$ cat config.mk
export PLATFORM = ihp-sg13g2
export DESIGN_NAME = pixel_read_master_flat
export DESIGN_NICKNAME = d
export VERILOG_FILES = /design/src/rtl/sobel_pkg.sv /design/src/rtl/pixel_read_master_if.sv /design/src/rtl/pixel_fifo.sv /design/src/rtl/pixel_read_master.sv /design/src/flat_wrapper.sv
export SDC_FILE = /design/constraint.sdc
export NUM_CORES = 1
export LEC_CHECK = 0
export ABC_AREA = 1
export BUFFER_PORTS_ARGS = -buffer_cell sg13g2_buf_2
export CORE_MARGIN = 25
export CORE_UTILIZATION = 62
export DETAILED_ROUTE_END_ITERATION = 10
export PLACE_DENSITY = 0.89
export SLEW_MARGIN = 30
export SYNTH_ARGS = -nofsm -noshare
export SYNTH_HDL_FRONTEND = slang
export SYNTH_SLANG_ARGS = --single-unit
$ cat constraint.sdc
create_clock -name clk -period 3.4 [get_ports clk]
set_input_delay 0.68 -clock clk [delete_from_list [all_inputs] [get_ports clk]]
set_output_delay 0.68 -clock clk [all_outputs]
set_load 0.03 [all_outputs]
$ cat src/rtl/sobel_pkg.sv
// sobel_pkg -- shared types and default sizes for the Sobel pixel pipeline.
//
// Contents:
//   prm_state_t     : pixel_read_master state encoding (IDLE, ISSUE, DRAIN, DONE)
//   PIX_ADDR_W      : default pixel address width
//   PIX_DATA_W      : default pixel word width
//   PIX_FIFO_DEPTH  : default pixel buffer depth (power of 2, at least 2)
`timescale 1ns/1ps
package sobel_pkg;

    localparam int PIX_ADDR_W     = 32;
    localparam int PIX_DATA_W     = 32;
    localparam int PIX_FIFO_DEPTH = 4;

    typedef enum logic [1:0] {
        IDLE  = 2'd0,
        ISSUE = 2'd1,
        DRAIN = 2'd2,
        DONE  = 2'd3
    } prm_state_t;

endpackage

$ cat src/rtl/pixel_read_master_if.sv
// pixel_read_master_if -- groups the Avalon-MM read master bus and the outgoing
// pixel stream of pixel_read_master.
//
// Signals:
//   m_address, m_read          : read request (master -> memory)
//   m_waitrequest, m_readdata  : stall and read data (memory -> master)
//   pix_data, pix_valid        : pixel stream (master -> Sobel stage)
//   pix_ready                  : stream back-pressure (Sobel stage -> master)
// Modports:
//   master : the view used by pixel_read_master
//   slave  : the view of the surrounding memory and Sobel stage
`timescale 1ns/1ps
interface pixel_read_master_if
    import sobel_pkg::*;
#(
    parameter int ADDR_W = PIX_ADDR_W,
    parameter int DATA_W = PIX_DATA_W
);
    logic [ADDR_W-1:0] m_address;
    logic              m_read;
    logic              m_waitrequest;
    logic [DATA_W-1:0] m_readdata;
    logic [DATA_W-1:0] pix_data;
    logic              pix_valid;
    logic              pix_ready;

    modport master (
        output m_address, m_read, pix_data, pix_valid,
        input  m_waitrequest, m_readdata, pix_ready
    );

    modport slave (
        input  m_address, m_read, pix_data, pix_valid,
        output m_waitrequest, m_readdata, pix_ready
    );
endinterface

$ cat src/rtl/pixel_fifo.sv
// pixel_fifo -- small synchronous FIFO buffering pixel words between the
// memory reads and the pixel stream.
//
// Ports:
//   clk, rst : clock and synchronous active-high reset (also used as flush)
//   push     : write wdata (ignored when full unless a pop happens too)
//   pop      : remove head entry (ignored when empty)
//   rdata    : head entry, driven straight from storage flops
//   empty, full, count : occupancy, all derived from the count register
`timescale 1ns/1ps
module pixel_fifo
    import sobel_pkg::*;
#(
    parameter int DATA_W = PIX_DATA_W,
    parameter int DEPTH  = PIX_FIFO_DEPTH
) (
    input  logic                   clk,
    input  logic                   rst,
    input  logic                   push,
    input  logic [DATA_W-1:0]      wdata,
    input  logic                   pop,
    output logic [DATA_W-1:0]      rdata,
    output logic                   empty,
    output logic                   full,
    output logic [$clog2(DEPTH):0] count
);
    localparam int PTR_W = $clog2(DEPTH);
    localparam int CNT_W = PTR_W + 1;

    logic [DATA_W-1:0] mem_q [DEPTH];
    logic [DATA_W-1:0] mem_d [DEPTH];
    logic [PTR_W-1:0]  wr_ptr_q, wr_ptr_d;
    logic [PTR_W-1:0]  rd_ptr_q, rd_ptr_d;
    logic [CNT_W-1:0]  count_q, count_d;
    logic              do_push, do_pop;

    // Next-state for storage, pointers and count. Pointers wrap naturally
    // because DEPTH is a power of 2. A push while full is only honoured
    // when a pop frees a slot in the same cycle.
    always_comb begin
        do_pop   = pop && (count_q != '0);
        do_push  = push && ((count_q != CNT_W'(DEPTH)) || do_pop);
        mem_d    = mem_q;
        wr_ptr_d = wr_ptr_q;
        rd_ptr_d = rd_ptr_q;
        if (do_push) begin
            mem_d[wr_ptr_q] = wdata;
            wr_ptr_d        = wr_ptr_q + PTR_W'(1);
        end
        if (do_pop) begin
            rd_ptr_d = rd_ptr_q + PTR_W'(1);
        end
        count_d = count_q + CNT_W'(do_push) - CNT_W'(do_pop);
    end

    // Storage is cleared on reset so the head reads as zero when empty.
    always_ff @(posedge clk) begin
        if (rst) begin
            for (int i = 0; i < DEPTH; i++) begin
                mem_q[i] <= '0;
            end
            wr_ptr_q <= '0;
            rd_ptr_q <= '0;
            count_q  <= '0;
        end else begin
            mem_q    <= mem_d;
            wr_ptr_q <= wr_ptr_d;
            rd_ptr_q <= rd_ptr_d;
            count_q  <= count_d;
        end
    end

    assign rdata = mem_q[rd_ptr_q];
    assign empty = (count_q == '0);
    assign full  = (count_q == CNT_W'(DEPTH));
    assign count = count_q;
endmodule

$ cat src/rtl/pixel_read_master.sv
// pixel_read_master -- reads a range of pixel words over Avalon-MM and streams
// them to the Sobel stage through a small FIFO.
//
// Ports:
//   clk, rst             : clock, synchronous active-high reset
//   startpixel, endpixel : inclusive address range, latched on start
//   control              : bit0 = run (start on rise, abort when dropped)
//   bus                  : pixel_read_master_if.master (Avalon read + stream)
//   busy, done, err      : status flags
//   pix_count            : popped-pixel counter, only with PIXEL_COUNT_EN
// Build option:
//   PIXEL_COUNT_EN : adds the saturating pix_count output
`timescale 1ns/1ps
module pixel_read_master
    import sobel_pkg::*;
#(
    parameter int ADDR_W     = PIX_ADDR_W,
    parameter int DATA_W     = PIX_DATA_W,
    parameter int FIFO_DEPTH = PIX_FIFO_DEPTH
) (
    input  logic                 clk,
    input  logic                 rst,
    input  logic [ADDR_W-1:0]    startpixel,
    input  logic [ADDR_W-1:0]    endpixel,
    input  logic [31:0]          control,
    pixel_read_master_if.master  bus,
    output logic                 busy,
    output logic                 done,
    output logic                 err
`ifdef PIXEL_COUNT_EN
    ,
    output logic [31:0]          pix_count
`endif
);
    localparam int CNT_W = $clog2(FIFO_DEPTH) + 1;

    prm_state_t        state_q, state_d;
    logic [ADDR_W-1:0] addr_q, addr_d;
    logic [ADDR_W-1:0] end_q, end_d;
    logic              read_q, read_d;
    logic              busy_q, busy_d;
    logic              done_q, done_d;
    logic              err_q, err_d;

    logic              run, accept, pending, flush, start;
    logic              fifo_push, fifo_pop, fifo_empty, fifo_full, fifo_rst;
    logic [DATA_W-1:0] fifo_rdata;
    logic [CNT_W-1:0]  fifo_count, count_after;
    logic              unused_bits;

    assign unused_bits = ^{control[31:1], fifo_full};

    // Sequencing. An abort only lands once no read is outstanding; a read
    // accepted in the abort cycle is dropped rather than pushed. m_read for
    // the next cycle looks ahead at the FIFO occupancy after this edge so a
    // request is never raised without a free slot to receive it.
    always_comb begin
        run       = control[0];
        accept    = read_q && !bus.m_waitrequest;
        pending   = read_q && bus.m_waitrequest;
        fifo_pop  = !fifo_empty && bus.pix_ready;
        state_d   = state_q;
        addr_d    = addr_q;
        end_d     = end_q;
        err_d     = err_q;
        flush     = 1'b0;
        start     = 1'b0;
        fifo_push = 1'b0;
        case (state_q)
            IDLE: begin
                if (run) begin
                    start  = 1'b1;
                    addr_d = startpixel;
                    end_d  = endpixel;
                    err_d  = 1'b0;
                    if (endpixel >= startpixel) begin
                        state_d = ISSUE;
                    end else begin
                        state_d = DONE;
                        err_d   = 1'b1;
                    end
                end
            end
            ISSUE: begin
                if (!run && !pending) begin
                    flush   = 1'b1;
                    state_d = IDLE;
                end else if (accept) begin
                    fifo_push = 1'b1;
                    addr_d    = addr_q + ADDR_W'(1);
                    if (addr_q == end_q) begin
                        state_d = DRAIN;
                    end
                end
            end
            DRAIN: begin
                if (!run) begin
                    flush   = 1'b1;
                    state_d = IDLE;
                end else if (fifo_empty) begin
                    state_d = DONE;
                end
            end
            DONE: begin
                if (!run) begin
                    state_d = IDLE;
                end
            end
            default: state_d = IDLE;
        endcase
        count_after = fifo_count + CNT_W'(fifo_push) - CNT_W'(fifo_pop);
        read_d = (state_d == ISSUE) && (pending || (count_after < CNT_W'(FIFO_DEPTH)));
        busy_d = (state_d == ISSUE) || (state_d == DRAIN);
        done_d = (state_d == DONE);
    end

    // All control state and status outputs are registered here.
    always_ff @(posedge clk) begin
        if (rst) begin
            state_q <= IDLE;
            addr_q  <= '0;
            end_q   <= '0;
            read_q  <= 1'b0;
            busy_q  <= 1'b0;
            done_q  <= 1'b0;
            err_q   <= 1'b0;
        end else begin
            state_q <= state_d;
            addr_q  <= addr_d;
            end_q   <= end_d;
            read_q  <= read_d;
            busy_q  <= busy_d;
            done_q  <= done_d;
            err_q   <= err_d;
        end
    end

    // The FIFO has no dedicated flush port, so an abort is folded into its reset.
    assign fifo_rst = rst || flush;

    pixel_fifo #(
        .DATA_W (DATA_W),
        .DEPTH  (FIFO_DEPTH)
    ) u_fifo (
        .clk   (clk),
        .rst   (fifo_rst),
        .push  (fifo_push),
        .wdata (bus.m_readdata),
        .pop   (fifo_pop),
        .rdata (fifo_rdata),
        .empty (fifo_empty),
        .full  (fifo_full),
        .count (fifo_count)
    );

    assign bus.m_address = addr_q;
    assign bus.m_read    = read_q;
    assign bus.pix_valid = !fifo_empty;
    assign bus.pix_data  = fifo_rdata;
    assign busy          = busy_q;
    assign done          = done_q;
    assign err           = err_q;

`ifdef PIXEL_COUNT_EN
    logic [31:0] pix_count_q, pix_count_d;

    // Counts completed stream handshakes, restarting on every start and
    // sticking at all-ones instead of wrapping.
    always_comb begin
        pix_count_d = pix_count_q;
        if (start) begin
            pix_count_d = '0;
        end else if (fifo_pop && (pix_count_q != 32'hFFFF_FFFF)) begin
            pix_count_d = pix_count_q + 32'd1;
        end
    end

    always_ff @(posedge clk) begin
        if (rst) begin
            pix_count_q <= '0;
        end else begin
            pix_count_q <= pix_count_d;
        end
    end

    assign pix_count = pix_count_q;
`endif
endmodule

$ cat src/flat_wrapper.sv
// flat-port wrapper written by rule: the top's interface ports become plain ports
module pixel_read_master_flat import sobel_pkg::*;
#(
    parameter int ADDR_W     = PIX_ADDR_W,
    parameter int DATA_W     = PIX_DATA_W,
    parameter int FIFO_DEPTH = PIX_FIFO_DEPTH
)
  (clk, rst, startpixel, endpixel, control, busy, done, err, bus_m_address, bus_m_read, bus_pix_data, bus_pix_valid, bus_m_waitrequest, bus_m_readdata, bus_pix_ready);
  pixel_read_master_if #(.ADDR_W(ADDR_W), .DATA_W(DATA_W)) bus_i ();
  input  logic clk;
  input  logic rst;
  input  logic [ADDR_W-1:0] startpixel;
  input  logic [ADDR_W-1:0] endpixel;
  input  logic [31:0] control;
  output logic busy;
  output logic done;
  output logic err;
  output wire logic [$bits(bus_i.m_address)-1:0] bus_m_address;
  output wire logic [$bits(bus_i.m_read)-1:0] bus_m_read;
  output wire logic [$bits(bus_i.pix_data)-1:0] bus_pix_data;
  output wire logic [$bits(bus_i.pix_valid)-1:0] bus_pix_valid;
  input wire logic [$bits(bus_i.m_waitrequest)-1:0] bus_m_waitrequest;
  input wire logic [$bits(bus_i.m_readdata)-1:0] bus_m_readdata;
  input wire logic [$bits(bus_i.pix_ready)-1:0] bus_pix_ready;
  assign bus_m_address = bus_i.m_address;
  assign bus_m_read = bus_i.m_read;
  assign bus_pix_data = bus_i.pix_data;
  assign bus_pix_valid = bus_i.pix_valid;
  assign bus_i.m_waitrequest = bus_m_waitrequest;
  assign bus_i.m_readdata = bus_m_readdata;
  assign bus_i.pix_ready = bus_pix_ready;
  pixel_read_master #(.ADDR_W(ADDR_W), .DATA_W(DATA_W), .FIFO_DEPTH(FIFO_DEPTH)) u_core (.clk(clk), .rst(rst), .startpixel(startpixel), .endpixel(endpixel), .control(control), .bus(bus_i), .busy(busy), .done(done), .err(err));
endmodule
Yosys cells after proc, flatten, opt, wreduce, memory -nomap -nowiden. Index checks and enable logic that the tools add are counted. W data, S select, Z words.

Register bits after elaboration: 205. Latch bits: 0. Bits in writable memories: 0. Bits in read-only memories: 0. Bits of input ports: 132. Output and inout port bits: 69. Logic and storage cells: 87. Memories kept: 0.

Add/sub/neg operators: 7. Multiply operators: 0. Divide/modulo/power cells: 0. $lt $le $gt $ge: 5. Eq/ne operators: 11. Shifts and indexed selects: 0. Multiplexer cells: 26. Bitwise operators: 2. Reductions and logical operators: 22.

Operator list (count): $mux W32 (6); $bwmux W128 (1); $bmux W32 S2 (1); $demux W32 S2 (1); $pmux W32 S2 (1); $add A32 B1 Y32 const B (1); $eq A32 B32 Y1 (1); $ge A32 B32 Y1 (1); $mux W2 (8); $eq A2 B2 Y1 const B (4); $logic_and A1 B1 Y1 (8); $pmux W2 S4 (1); $add A3 B1 Y3 (2); $ge A3 B3 Y1 const B (2); $mux W1 (6); $not A2 Y3 (2); $sub A3 B1 Y3 (2); $add A2 B1 Y2 const B (2); $eq A2 B1 Y1 const B (2); $logic_not A1 Y1 (4); $logic_or A1 B1 Y1 (4); $ne A2 B2 Y1 const B (2); $reduce_and A4 Y1 (1); $logic_not A3 Y1 (1); 9 further kinds (9).

Logic depth before layout (Yosys ltp). Gate-level depths: netlist (run 1).

Depth after elaboration: 10. Depth in mapped cells: 21. Depth with buffers taken out: 21.

Modules after synthesis. Synthesis (run 1) repeated with hierarchy kept, for this count alone.

Cells, all modules: 1426. Area, all modules: 20431.8 µm².

By module, submodules not included: pixel_fifo (instances 1, cells an instance 763, area an instance 12024.6 µm², sequential area each 6613.5 µm²); pixel_read_master (instances 1, cells an instance 663, area an instance 8407.2 µm², sequential area each 3429.2 µm²).

Worst setup path before layout (run 1). No wires, ideal clock.

Kind: reg-to-reg. Start point: register u_core.addr_q[2] (netlist: u_core.bus.m_address[2]). End point: register u_core.addr_q[31] (netlist: u_core.bus.m_address[31]). Setup time: 0.126 ns. Arrival: 2.254 ns. Required time: 3.274 ns. Path slack: 1.020 ns. Stages on the path, launching flop included: 17. Buffers on the path: 1. Period minus slack after synthesis: 2.380 ns. Cell sequence: dfrbpq_1 -> inv_8 -> nor3_2 -> nand4_1 -> nor3_2 -> nand4_1 -> nor3_2 -> nand4_1 -> nor3_2 -> nand4_1 -> buf_4 -> nor3_2 -> nand3_1 -> nand2_1 -> nand3_1 -> nand2_1 -> a21oi_2.

Word-level cells in the longest chain between the ends: 4.

Ends and longest elaborated chain: start, declared (RTL line pixel_read_master.sv:38) `logic [ADDR_W-1:0] addr_q, addr_d;`; start signal, assigned (RTL line pixel_read_master.sv:129) `addr_q <= addr_d;`; $add A32 B1 Y32 (RTL line pixel_read_master.sv:90) `addr_d = addr_q + ADDR_W'(1);`; $mux W32 (RTL line pixel_read_master.sv:88) `end else if (accept) begin`; $mux W32 (RTL line pixel_read_master.sv:85) `if (!run && !pending) begin`; $pmux W32 S2 (RTL line pixel_read_master.sv:69) `case (state_q)`.

No other way between the ends. The select of a mux whose other input is x is not followed. A chain may end at the register's enable or synchronous reset.

Final worst setup path (run 1).
Start point: register u_core.addr_q[0] (netlist: u_core.bus.m_address[0]). End point: register u_core.addr_q[31] (netlist: u_core.bus.m_address[31]).

The elaborated chain is that of the path after synthesis.

==> results of run 1 <==
[cells by family after synthesis]
kind of cell / Yosys count / share of synthesized area, %
flip-flops: 205 / 50.00
buffers and inverters: 319 / 10.24
other: 1 / 0.03613
AO/OA/AOI/OAI: 567 / 26.44
XOR/XNOR: 28 / 2.024
AND/OR/NAND/NOR: 276 / 11.26
[synth_stat cells]
cell type and n:
and2_1 6, and3_1 1, buf_8 3, nor2_1 35, inv_1 216, nand2b_1 7
nor3_1 6, dfrbpq_1 205, o21ai_1 203, tiehi 1, a21o_1 2, inv_8 1
inv_2 1, a221oi_1 8, a22oi_1 59, nor2b_1 9, nor4_1 11, nand3_1 23
nand3b_1 6, buf_1 88, a21oi_2 2, nand2_2 1, nand4_1 11, nor3_2 5
dlygate4sd2_1 1, xnor2_1 19, buf_4 9, a21oi_1 293, nand2_1 155, xor2_1 9
[sequential cells by signal, indices dropped and copies added (netlist names)]
name	cells
u_core.done	1
u_core.u_fifo.wr_ptr_q	2
u_core.err	1
u_core.bus.m_address	32
u_core.state_q	2
u_core.end_q	32
u_core.u_fifo.count	3
u_core.u_fifo.mem_q	128
u_core.busy	1
u_core.u_fifo.rd_ptr_q	2
u_core.bus.m_read	1
[layout make-up]
| type | instances | area (um^2) | share of cell area (%) |
|---|---|---|---|
| Timing Repair Buffer | 300 | 2497 | 10.14 |
| Clock buffer | 34 | 1412 | 5.733 |
| Inverter | 218 | 1201 | 4.878 |
| Tie cell | 205 | 1488 | 6.043 |
| Sequential cell | 205 | 10040 | 40.79 |
| Multi-Input combinational cell | 871 | 7982 | 32.42 |
[worst paths after layout]
check	cells after the start	slack [ns]	from	to
min	2	0.29	u_core.u_fifo.mem_q[105]	u_core.u_fifo.mem_q[105]
max reg2reg	15	0.41	u_core.bus.m_address[0]	u_core.bus.m_address[31]
min reg2reg	2	0.29	u_core.u_fifo.mem_q[105]	u_core.u_fifo.mem_q[105]
max	15	0.41	u_core.bus.m_address[0]	u_core.bus.m_address[31]
[per-layer routing]
metal,global-route usage [%],vias to the layer above,part of all wire (%)
Metal5,0,-,0.0023
Metal4,0.6868,2,5.7
Metal3,16.16,385,42
Metal2,28.42,4821,52
Metal1,-,5522,-
[power groups by stage]
stage          Sequential, mW  Clock (mW)  Combinational [mW]
2_1_floorplan            3.53           0               0.541
3_3_place_gp             3.51           0               0.827
3_5_place_dp             3.51           0               0.855
4_1_cts                  3.49        2.02               0.867
5_1_grt                  3.50        2.11               0.974
6_report                 3.49        2.00               0.881
[stage by stage]
step | hold WS (ns) | worst slack [ns] | util, % | cells
after floorplan | 0.2661 | 1.020 | - | 1600
after global placement | 0.2742 | 0.7171 | 72.77 | 1799
after detailed placement | 0.2778 | 0.5688 | 72.77 | 1799
after CTS | 0.2858 | 0.4955 | 77.20 | 1833
after global routing | 0.2964 | 0.1483 | 77.20 | 1833
final | 0.2850 | 0.4102 | 77.20 | 1833
[worst reg2reg max path, stage delays in order (launching register included)]
cell,delay [ns]
dfrbpq_1,0.24
nand2_2,0.10
nor3_2,0.13
nand4_1,0.25
nor3_2,0.22
nand4_1,0.27
nor3_2,0.23
nand4_1,0.26
nor3_2,0.21
nand4_1,0.28
nor3_2,0.27
nand3_1,0.14
nand2_1,0.06
nand3_1,0.09
nand2_1,0.06
a21oi_2,0.05
==> impl_metrics.ini, run 1 <==
[sta]
period_share_pct = 87.94
slew_violations = 0
rsz0062_at_grt = no
setup_tns_ns = 0
clock_skew_ns = 0.009213
fin_crit_ns = 2.990
worst_slew_pin_slew_ns = 0.3163
hold_viol = 0
maxSlewHeadroom_pct = 87.39
drv_fanout = 0
setup_viol = 0
fmax_ghz = 0.3345

[critical_path]
path_class = reg -> reg
crit_path_top_delay_cell = nand4_1
arrival_ns = 3.16
worstPathMaxFanout = 6
crit_family = simple AND/OR/NAND/NOR gates
cp-end-kind = flop
path_buf_inv = 0
critPathLaunchType = flop
worstPathRequired_ns = 3.57
cp_common_cell = nor3_2
worstPathCellList = nand2_2 -> nor3_2 -> nand4_1 -> nor3_2 -> nand4_1 -> nor3_2 -> nand4_1 -> nor3_2 -> nand4_1 -> nor3_2 -> nand3_1 -> nand2_1 -> nand3_1 -> nand2_1 -> a21oi_2
max_stage_delay_ns = 0.28

[global_routing]
grt-ovfl-total = 0
grt_pass1_wl_um = 68980
grt_max_degree = 9
grt_antenna_before_repair = 0
grt_usage_pct = 10.96
grt_pass1_vias = 10650

[floorplan]
core_um2 = 31890
tap-cell-count = 0
io-pin-count = 201
start_util_pct = 62.98
rows = 47
die_w_um = 230.0
fp.dieH_um = 230.0
dieArea_um2 = 52900

[power]
total_power_mw = 6.374
switching_power_mw = 1.368
vdd_drop_max_v = 0.004045
power_per_cell_area_nw_per_um2 = 258.9
leakagePower_nw = 616.1
p_clk_share_pct = 31.4
p_int_mw = 5.005
p_comb_share_pct = 13.8
swShare_pct = 21.46
seqPwrFrac_pct = 54.7

[flow_run]
drv_cap = 0

[clock_network]
clockBufferDepth = 3
clk_latency_ns = 0.30
cts_made_buffers = 31
h-tree-depth = 2
cts-resized-gates = 0
clkTransAtPathRegs_ns = 0.03
cts_root_buf = buf_8
holdBufCountCts = 0
clock-sinks = 205
cts_setup_buffers = 0
cts_tree = done

[routing]
routedWlPerCell_um = 23.90
wl_um = 43820
wl_metal4_um = 2497
wl_metal2_um = 22740
via_per_inst = 5.854
num_vias = 10730
antenna_left = 0
drt_pre_antenna_iters = 5
drc = 0
wl_metal3_um = 18580
drt_iter0_markers = 635

[synthesis]
yosysUniqueCellTypes = 30
yosysWarnings = 1
synth-seq-cells = 205
yosysTopAreaCell = dfrbpq_1
avgSynthCellArea_um2 = 14.39
postSynthCellCount = 1396
syn-cell-area_um2 = 20090
synthTopCellsByArea = dfrbpq_1 (50%), a21oi_1 (13%), o21ai_1 (9.2%)
yosysSeqAreaShare_pct = 50.00
synth_top_cell_area_share_pct = 50.00

[hold_path]
hold_class = reg -> reg

[place]
portBuffers = 169
post_dp_cell_area_um2 = 23210
place_congestion = 0.5547
dp_hpwl_um = 34810

[final_layout]
area_growth_pct = 22.57
final_area_um2 = 24620
drive_above_1_share_pct = 11.84
fillers = 1304
diodes = 0
fin_nets = 1964
layout_common_cells = a21oi_1 (293), inv_1 (216), dfrbpq_1 (205), tiehi (205), o21ai_1 (203)
layout_commonest_cell = a21oi_1

[run_status]
status = finished, final reports clean
Note: power is estimated with default switching activity, not from simulation.
==> inputs of run 2 (changes only) <==
--- a/config.mk
+++ b/config.mk
@@ -6,11 +6,13 @@
 export NUM_CORES = 1
 export LEC_CHECK = 0
 export ABC_AREA = 1
-export BUFFER_PORTS_ARGS = -buffer_cell sg13g2_buf_2
+export BUFFER_PORTS_ARGS = -buffer_cell sg13g2_buf_4
 export CORE_MARGIN = 25
 export CORE_UTILIZATION = 62
+export CTS_CLUSTER_SIZE = 7
 export DETAILED_ROUTE_END_ITERATION = 10
 export PLACE_DENSITY = 0.89
+export SETUP_SLACK_MARGIN = 0.5
 export SLEW_MARGIN = 30
 export SYNTH_ARGS = -nofsm -noshare
 export SYNTH_HDL_FRONTEND = slang
==> impl_metrics.ini, run 2 (synthesized netlist as in run 1, its figures left out) <==
[critical_path]
path_buf_inv = 2
worstPathRequired_ns = 3.56
arrival_ns = 2.96
max_stage_delay_ns = 0.25
crit_path_top_delay_cell = dfrbpq_1
critPathLaunchType = flop
worstPathCellList = nand2_2 -> nor3_2 -> nand4_1 -> nor3_2 -> nand4_1 -> nor3_2 -> nand4_1 -> nor3_2 -> nand4_1 -> buf_1 -> nor3_2 -> inv_2 -> o21ai_1 -> nand3_1 -> nand2_1 -> a21oi_2
cp_common_cell = nor3_2
path_class = reg -> reg
crit_family = simple AND/OR/NAND/NOR gates
worstPathMaxFanout = 6
cp-end-kind = flop

[routing]
drt_pre_antenna_iters = 4
wl_um = 46620
drt_iter0_markers = 777
antenna_left = 0
routedWlPerCell_um = 25.27
via_per_inst = 6.048
drc = 0
num_vias = 11160

[sta]
maxSlewHeadroom_pct = 82.20
clock_skew_ns = 0.006356
period_share_pct = 82.19
setup_viol = 0
worst_slew_pin_slew_ns = 0.4463
slew_violations = 0
setup_tns_ns = 0
drv_fanout = 0
rsz0062_at_grt = no
hold_viol = 0
fmax_ghz = 0.3578
fin_crit_ns = 2.795

[final_layout]
utilization_pct = 81.07
layout_common_cells = a21oi_1 (293), inv_1 (216), dfrbpq_1 (205), tiehi (205), o21ai_1 (203)
fillers = 1209
area_growth_pct = 28.72
fin_nets = 1976
final_cells = 1845
layout_commonest_cell = a21oi_1
drive_above_1_share_pct = 12.03
top_register = u_core.u_fifo.mem_q
diodes = 0
largest_reg_flops = 128

[clock_network]
clock-sinks = 205
clk_latency_ns = 0.29
holdBufCountCts = 0
h-tree-depth = 3
clkTransAtPathRegs_ns = 0.02
cts_made_buffers = 39
cts_root_buf = buf_8
clockBufferDepth = 3
cts_tree = done

[global_routing]
grt_usage_pct = 11.69
grt-ovfl-total = 0
grt_max_degree = 9
grt_antenna_before_repair = 0
grt_pass1_wl_um = 73040
grt_pass1_vias = 10830

[floorplan]
core_um2 = 31890
tap-cell-count = 0
dieArea_um2 = 52900
rows = 47
io-pin-count = 201
fp.dieH_um = 230.0
start_util_pct = 62.98
die_w_um = 230.0

[place]
place_congestion = 0.5537
portBuffers = 169
dp_hpwl_um = 35930
dp_cells = 1794

[power]
total_power_mw = 6.799
leakagePower_nw = 574.3
vdd_drop_max_v = 0.004133
power_per_cell_area_nw_per_um2 = 262.9

[flow_run]
drv_cap = 0

[hold_path]
hold_class = reg -> reg

[run_status]
status = finished, final reports clean
## run 2: changes by cell type in the layout (fill, tap and decap cells not counted), sizes merged
cell / before / now
buf: 334 / 346
## run 2: path summary, 6_finish.rpt
path	startpoint	slack, ns	endpoint	cells past startpoint
worst min register to register	u_core.u_fifo.mem_q[49]	0.28	u_core.u_fifo.mem_q[49]	2
worst min-delay path	u_core.u_fifo.mem_q[49]	0.28	u_core.u_fifo.mem_q[49]	2
worst max-delay path	u_core.bus.m_address[1]	0.61	u_core.bus.m_address[30]	16
worst max register to register	u_core.bus.m_address[1]	0.61	u_core.bus.m_address[30]	16
## run 2: worst register-to-register path, stage delays in order, from the launching register on
cell,delay [ns]
dfrbpq_1,0.25
nand2_2,0.11
nor3_2,0.12
nand4_1,0.25
nor3_2,0.21
nand4_1,0.21
nor3_2,0.19
nand4_1,0.23
nor3_2,0.21
nand4_1,0.13
buf_1,0.16
nor3_2,0.21
inv_2,0.06
o21ai_1,0.10
nand3_1,0.10
nand2_1,0.07
a21oi_2,0.05
## run 2: power breakdown
group	total (mW)	switching [mW]	internal, mW
clock network	2.36	0.755	1.60
logic	0.947	0.615	0.332
registers	3.50	0.0794	3.42
## run 2: routing by layer
layer / vias to the layer above / routed length (um) / share of wire (%) / GRT usage [%]
Metal5: - / 0 / 0 / 0
Metal4: 0 / 3369 / 7.2 / 0.8124
Metal3: 523 / 19500 / 42 / 17.31
Metal2: 5084 / 23750 / 51 / 30.14
Metal1: 5551 / - / - / -
## run 2: metrics by stage
| stage | hold slack [ns] | instance area, um^2 | setup WS, ns |
|---|---|---|---|
| finish | 0.2836 | 25860 | 0.6054 |
| global route | 0.2991 | 25860 | 0.4256 |
| floorplan | 0.2661 | 21570 | 1.020 |
| global placement | 0.2746 | 24080 | 0.7571 |
| detailed placement | 0.2787 | 24080 | 0.5742 |
| CTS | 0.2858 | 25790 | 0.5015 |
## run 2: what timing repair did
action                                  CTS  global route
setup buffers                             0             9
endpoints found under the setup margin    0            10
gates resized for setup                   0             0
## run 2: cell type report
class / count / area [um^2] / share of cell area, %
Clock buffer: 42 / 1709 / 6.610
Inverter: 218 / 1201 / 4.645
Multi-Input combinational cell: 871 / 7982 / 30.87
Sequential cell: 205 / 10040 / 38.84
Tie cell: 205 / 1488 / 5.754
Timing Repair Buffer: 304 / 3435 / 13.28
==> inputs of run 3 (changes only) <==
--- a/config.mk
+++ b/config.mk
@@ -8,10 +8,10 @@
 export ABC_AREA = 1
 export BUFFER_PORTS_ARGS = -buffer_cell sg13g2_buf_4
 export CORE_MARGIN = 25
-export CORE_UTILIZATION = 62
+export CORE_UTILIZATION = 52
 export CTS_CLUSTER_SIZE = 7
 export DETAILED_ROUTE_END_ITERATION = 10
-export PLACE_DENSITY = 0.89
+export PLACE_DENSITY = 0.79
 export SETUP_SLACK_MARGIN = 0.5
 export SLEW_MARGIN = 30
 export SYNTH_ARGS = -nofsm -noshare
==> constraint.sdc (replaced) <==
create_clock -name clk -period 2.3 [get_ports clk]
set_input_delay 0.46 -clock clk [delete_from_list [all_inputs] [get_ports clk]]
set_output_delay 0.46 -clock clk [all_outputs]
set_load 0.03 [all_outputs]
==> impl_metrics.ini, run 3 (synthesized netlist as in run 1, its figures left out) <==
[sta]
setup_viol = 0
worst_slew_pin_slew_ns = 0.4040
fmax_ghz = 0.4641
clock_skew_ns = 0.008321
period_share_pct = 93.68
slew_violations = 0
rsz0062_at_grt = yes
drv_fanout = 0
maxSlewHeadroom_pct = 83.89
hold_viol = 0
fin_crit_ns = 2.155
setup_ws_ns = 0.1454

[global_routing]
grt_pass1_vias = 10840
grt-ovfl-total = 0
grt_max_degree = 9
grt_usage_pct = 9.681
grt_pass1_wl_um = 71080
grt_antenna_before_repair = 0

[power]
power_per_cell_area_nw_per_um2 = 381.9
seqPwrFrac_pct = 50.8
vdd_drop_max_v = 0.009351
p_comb_share_pct = 14.7
switching_power_mw = 2.144
total_power_mw = 10.15
p_clk_share_pct = 34.5
leakagePower_nw = 872.8
p_int_mw = 8.005
swShare_pct = 21.13

[floorplan]
core_um2 = 37750
start_util_pct = 53.21
tap-cell-count = 0
die_w_um = 246.5
rows = 51
dieArea_um2 = 60780
io-pin-count = 201
fp.dieH_um = 246.5

[final_layout]
layout_commonest_cell = a21oi_1
layout_common_cells = a21oi_1 (289), inv_1 (208), tiehi (205), o21ai_1 (203), dfrbpq_1 (201)
area_growth_pct = 32.32
multi_input_area_um2 = 8054
top_register = u_core.u_fifo.mem_q
diodes = 0
fin_nets = 2019
drive_above_1_share_pct = 15.90
fillers = 1834
seqCellArea_um2 = 10050
utilization_pct = 70.40
largest_reg_flops = 128

[critical_path]
worstPathRequired_ns = 2.46
critPathLaunchType = flop
reg2reg_depth = 16
path_class = reg -> reg
worstPathMaxFanout = 6
cp-end-kind = flop
arrival_ns = 2.31

[place]
dp_hpwl_um = 35770
place_ws_ns = -0.1430
portBuffers = 169
place_congestion = 0.5409

[routing]
routedWlPerCell_um = 23.97
via_per_inst = 5.703
num_vias = 10800
drt_pre_antenna_iters = 4
drc = 0
antenna_left = 0
drt_iter0_markers = 748
wl_um = 45380

[clock_network]
clkTransAtPathRegs_ns = 0.02
h-tree-depth = 3
clock-sinks = 205
holdBufCountCts = 0
cts_made_buffers = 39
clk_latency_ns = 0.29
cts_tree = done
clockBufferDepth = 3
cts_root_buf = buf_8

[run_status]
status = finished, final reports clean

[hold_path]
min_path_cells = 2
hold_class = reg -> reg

[flow_run]
drv_cap = 0
run 3: changes by cell type in the layout (fill, tap and decap cells not counted), sizes merged:
cell  before  now
buf      346  394
run 3: stage by stage:
step | cell area [um^2] | hold slack [ns] | std cells | TNS, ns
finish | 26580 | 0.2849 | 1893 | 0
global route | 26580 | 0.2931 | 1893 | -0.01753
CTS | 26280 | 0.2856 | 1877 | 0
detailed placement | 24440 | 0.2782 | 1821 | -0.5569
global placement | 24430 | 0.2733 | 1819 | 0
floorplan | 21580 | 0.2661 | 1600 | -0.1108
run 3: final cells by class:
cell class              instances  area share, %
flip-flops and latches        205          37.81
multi-input cells             871          30.30
repair buffers                347          15.08
clock buffers                  47          6.567
tie cells                     205          5.598
inverters                     218          4.642
run 3: power groups by stage:
stage	Sequential (mW)	Combinational (mW)	Clock, mW
after global routing	5.18	1.64	3.67
after floorplan	5.22	0.800	0
final	5.16	1.49	3.50
after detailed placement	5.19	1.39	0
after global placement	5.19	1.37	0
after CTS	5.16	1.42	3.54
run 3: what timing repair did:
item	in CTS	in global routing
cloned	0	0
pin swaps	10	24
resized for setup	15	53
setup endpoints to repair	140	176
setup buffers	9	16
run 3: metal layers:
| metal | vias up | track usage [%] | part of all wire, % | wire length (um) |
|---|---|---|---|---|
| Metal1 | 5638 | - | - | - |
| Metal3 | 306 | 15.10 | 44 | 19830 |
| Metal4 | 0 | 0.1412 | 4.0 | 1809 |
| Metal2 | 4852 | 24.46 | 52 | 23740 |
| Metal5 | - | 0 | 0 | 0 |
run 3: path summary, 6_finish.rpt:
| path | start | slack (ns) | to |
|---|---|---|---|
| hold reg to reg | u_core.u_fifo.mem_q[125] | 0.28 | u_core.u_fifo.mem_q[125] |
| hold / removal | u_core.u_fifo.mem_q[125] | 0.28 | u_core.u_fifo.mem_q[125] |
| setup / recovery | u_core.bus.m_address[2] | 0.15 | u_core.bus.m_address[31] |
| setup reg to reg | u_core.bus.m_address[2] | 0.15 | u_core.bus.m_address[31] |
run 3: worst max-delay path, cell delays in order, from the launching register on:
cell and delay (ns):
dfrbpq_2 0.21, inv_8 0.03, nor3_2 0.11, nand4_1 0.15, nor3_2 0.13, nand4_1 0.16, nor3_2 0.16, nand4_1 0.17
nor3_2 0.14, nand4_1 0.11, buf_2 0.11, nor3_2 0.17, nand3_1 0.11, nand2_1 0.06, nand3_1 0.09, nand2_1 0.06
a21oi_2 0.05
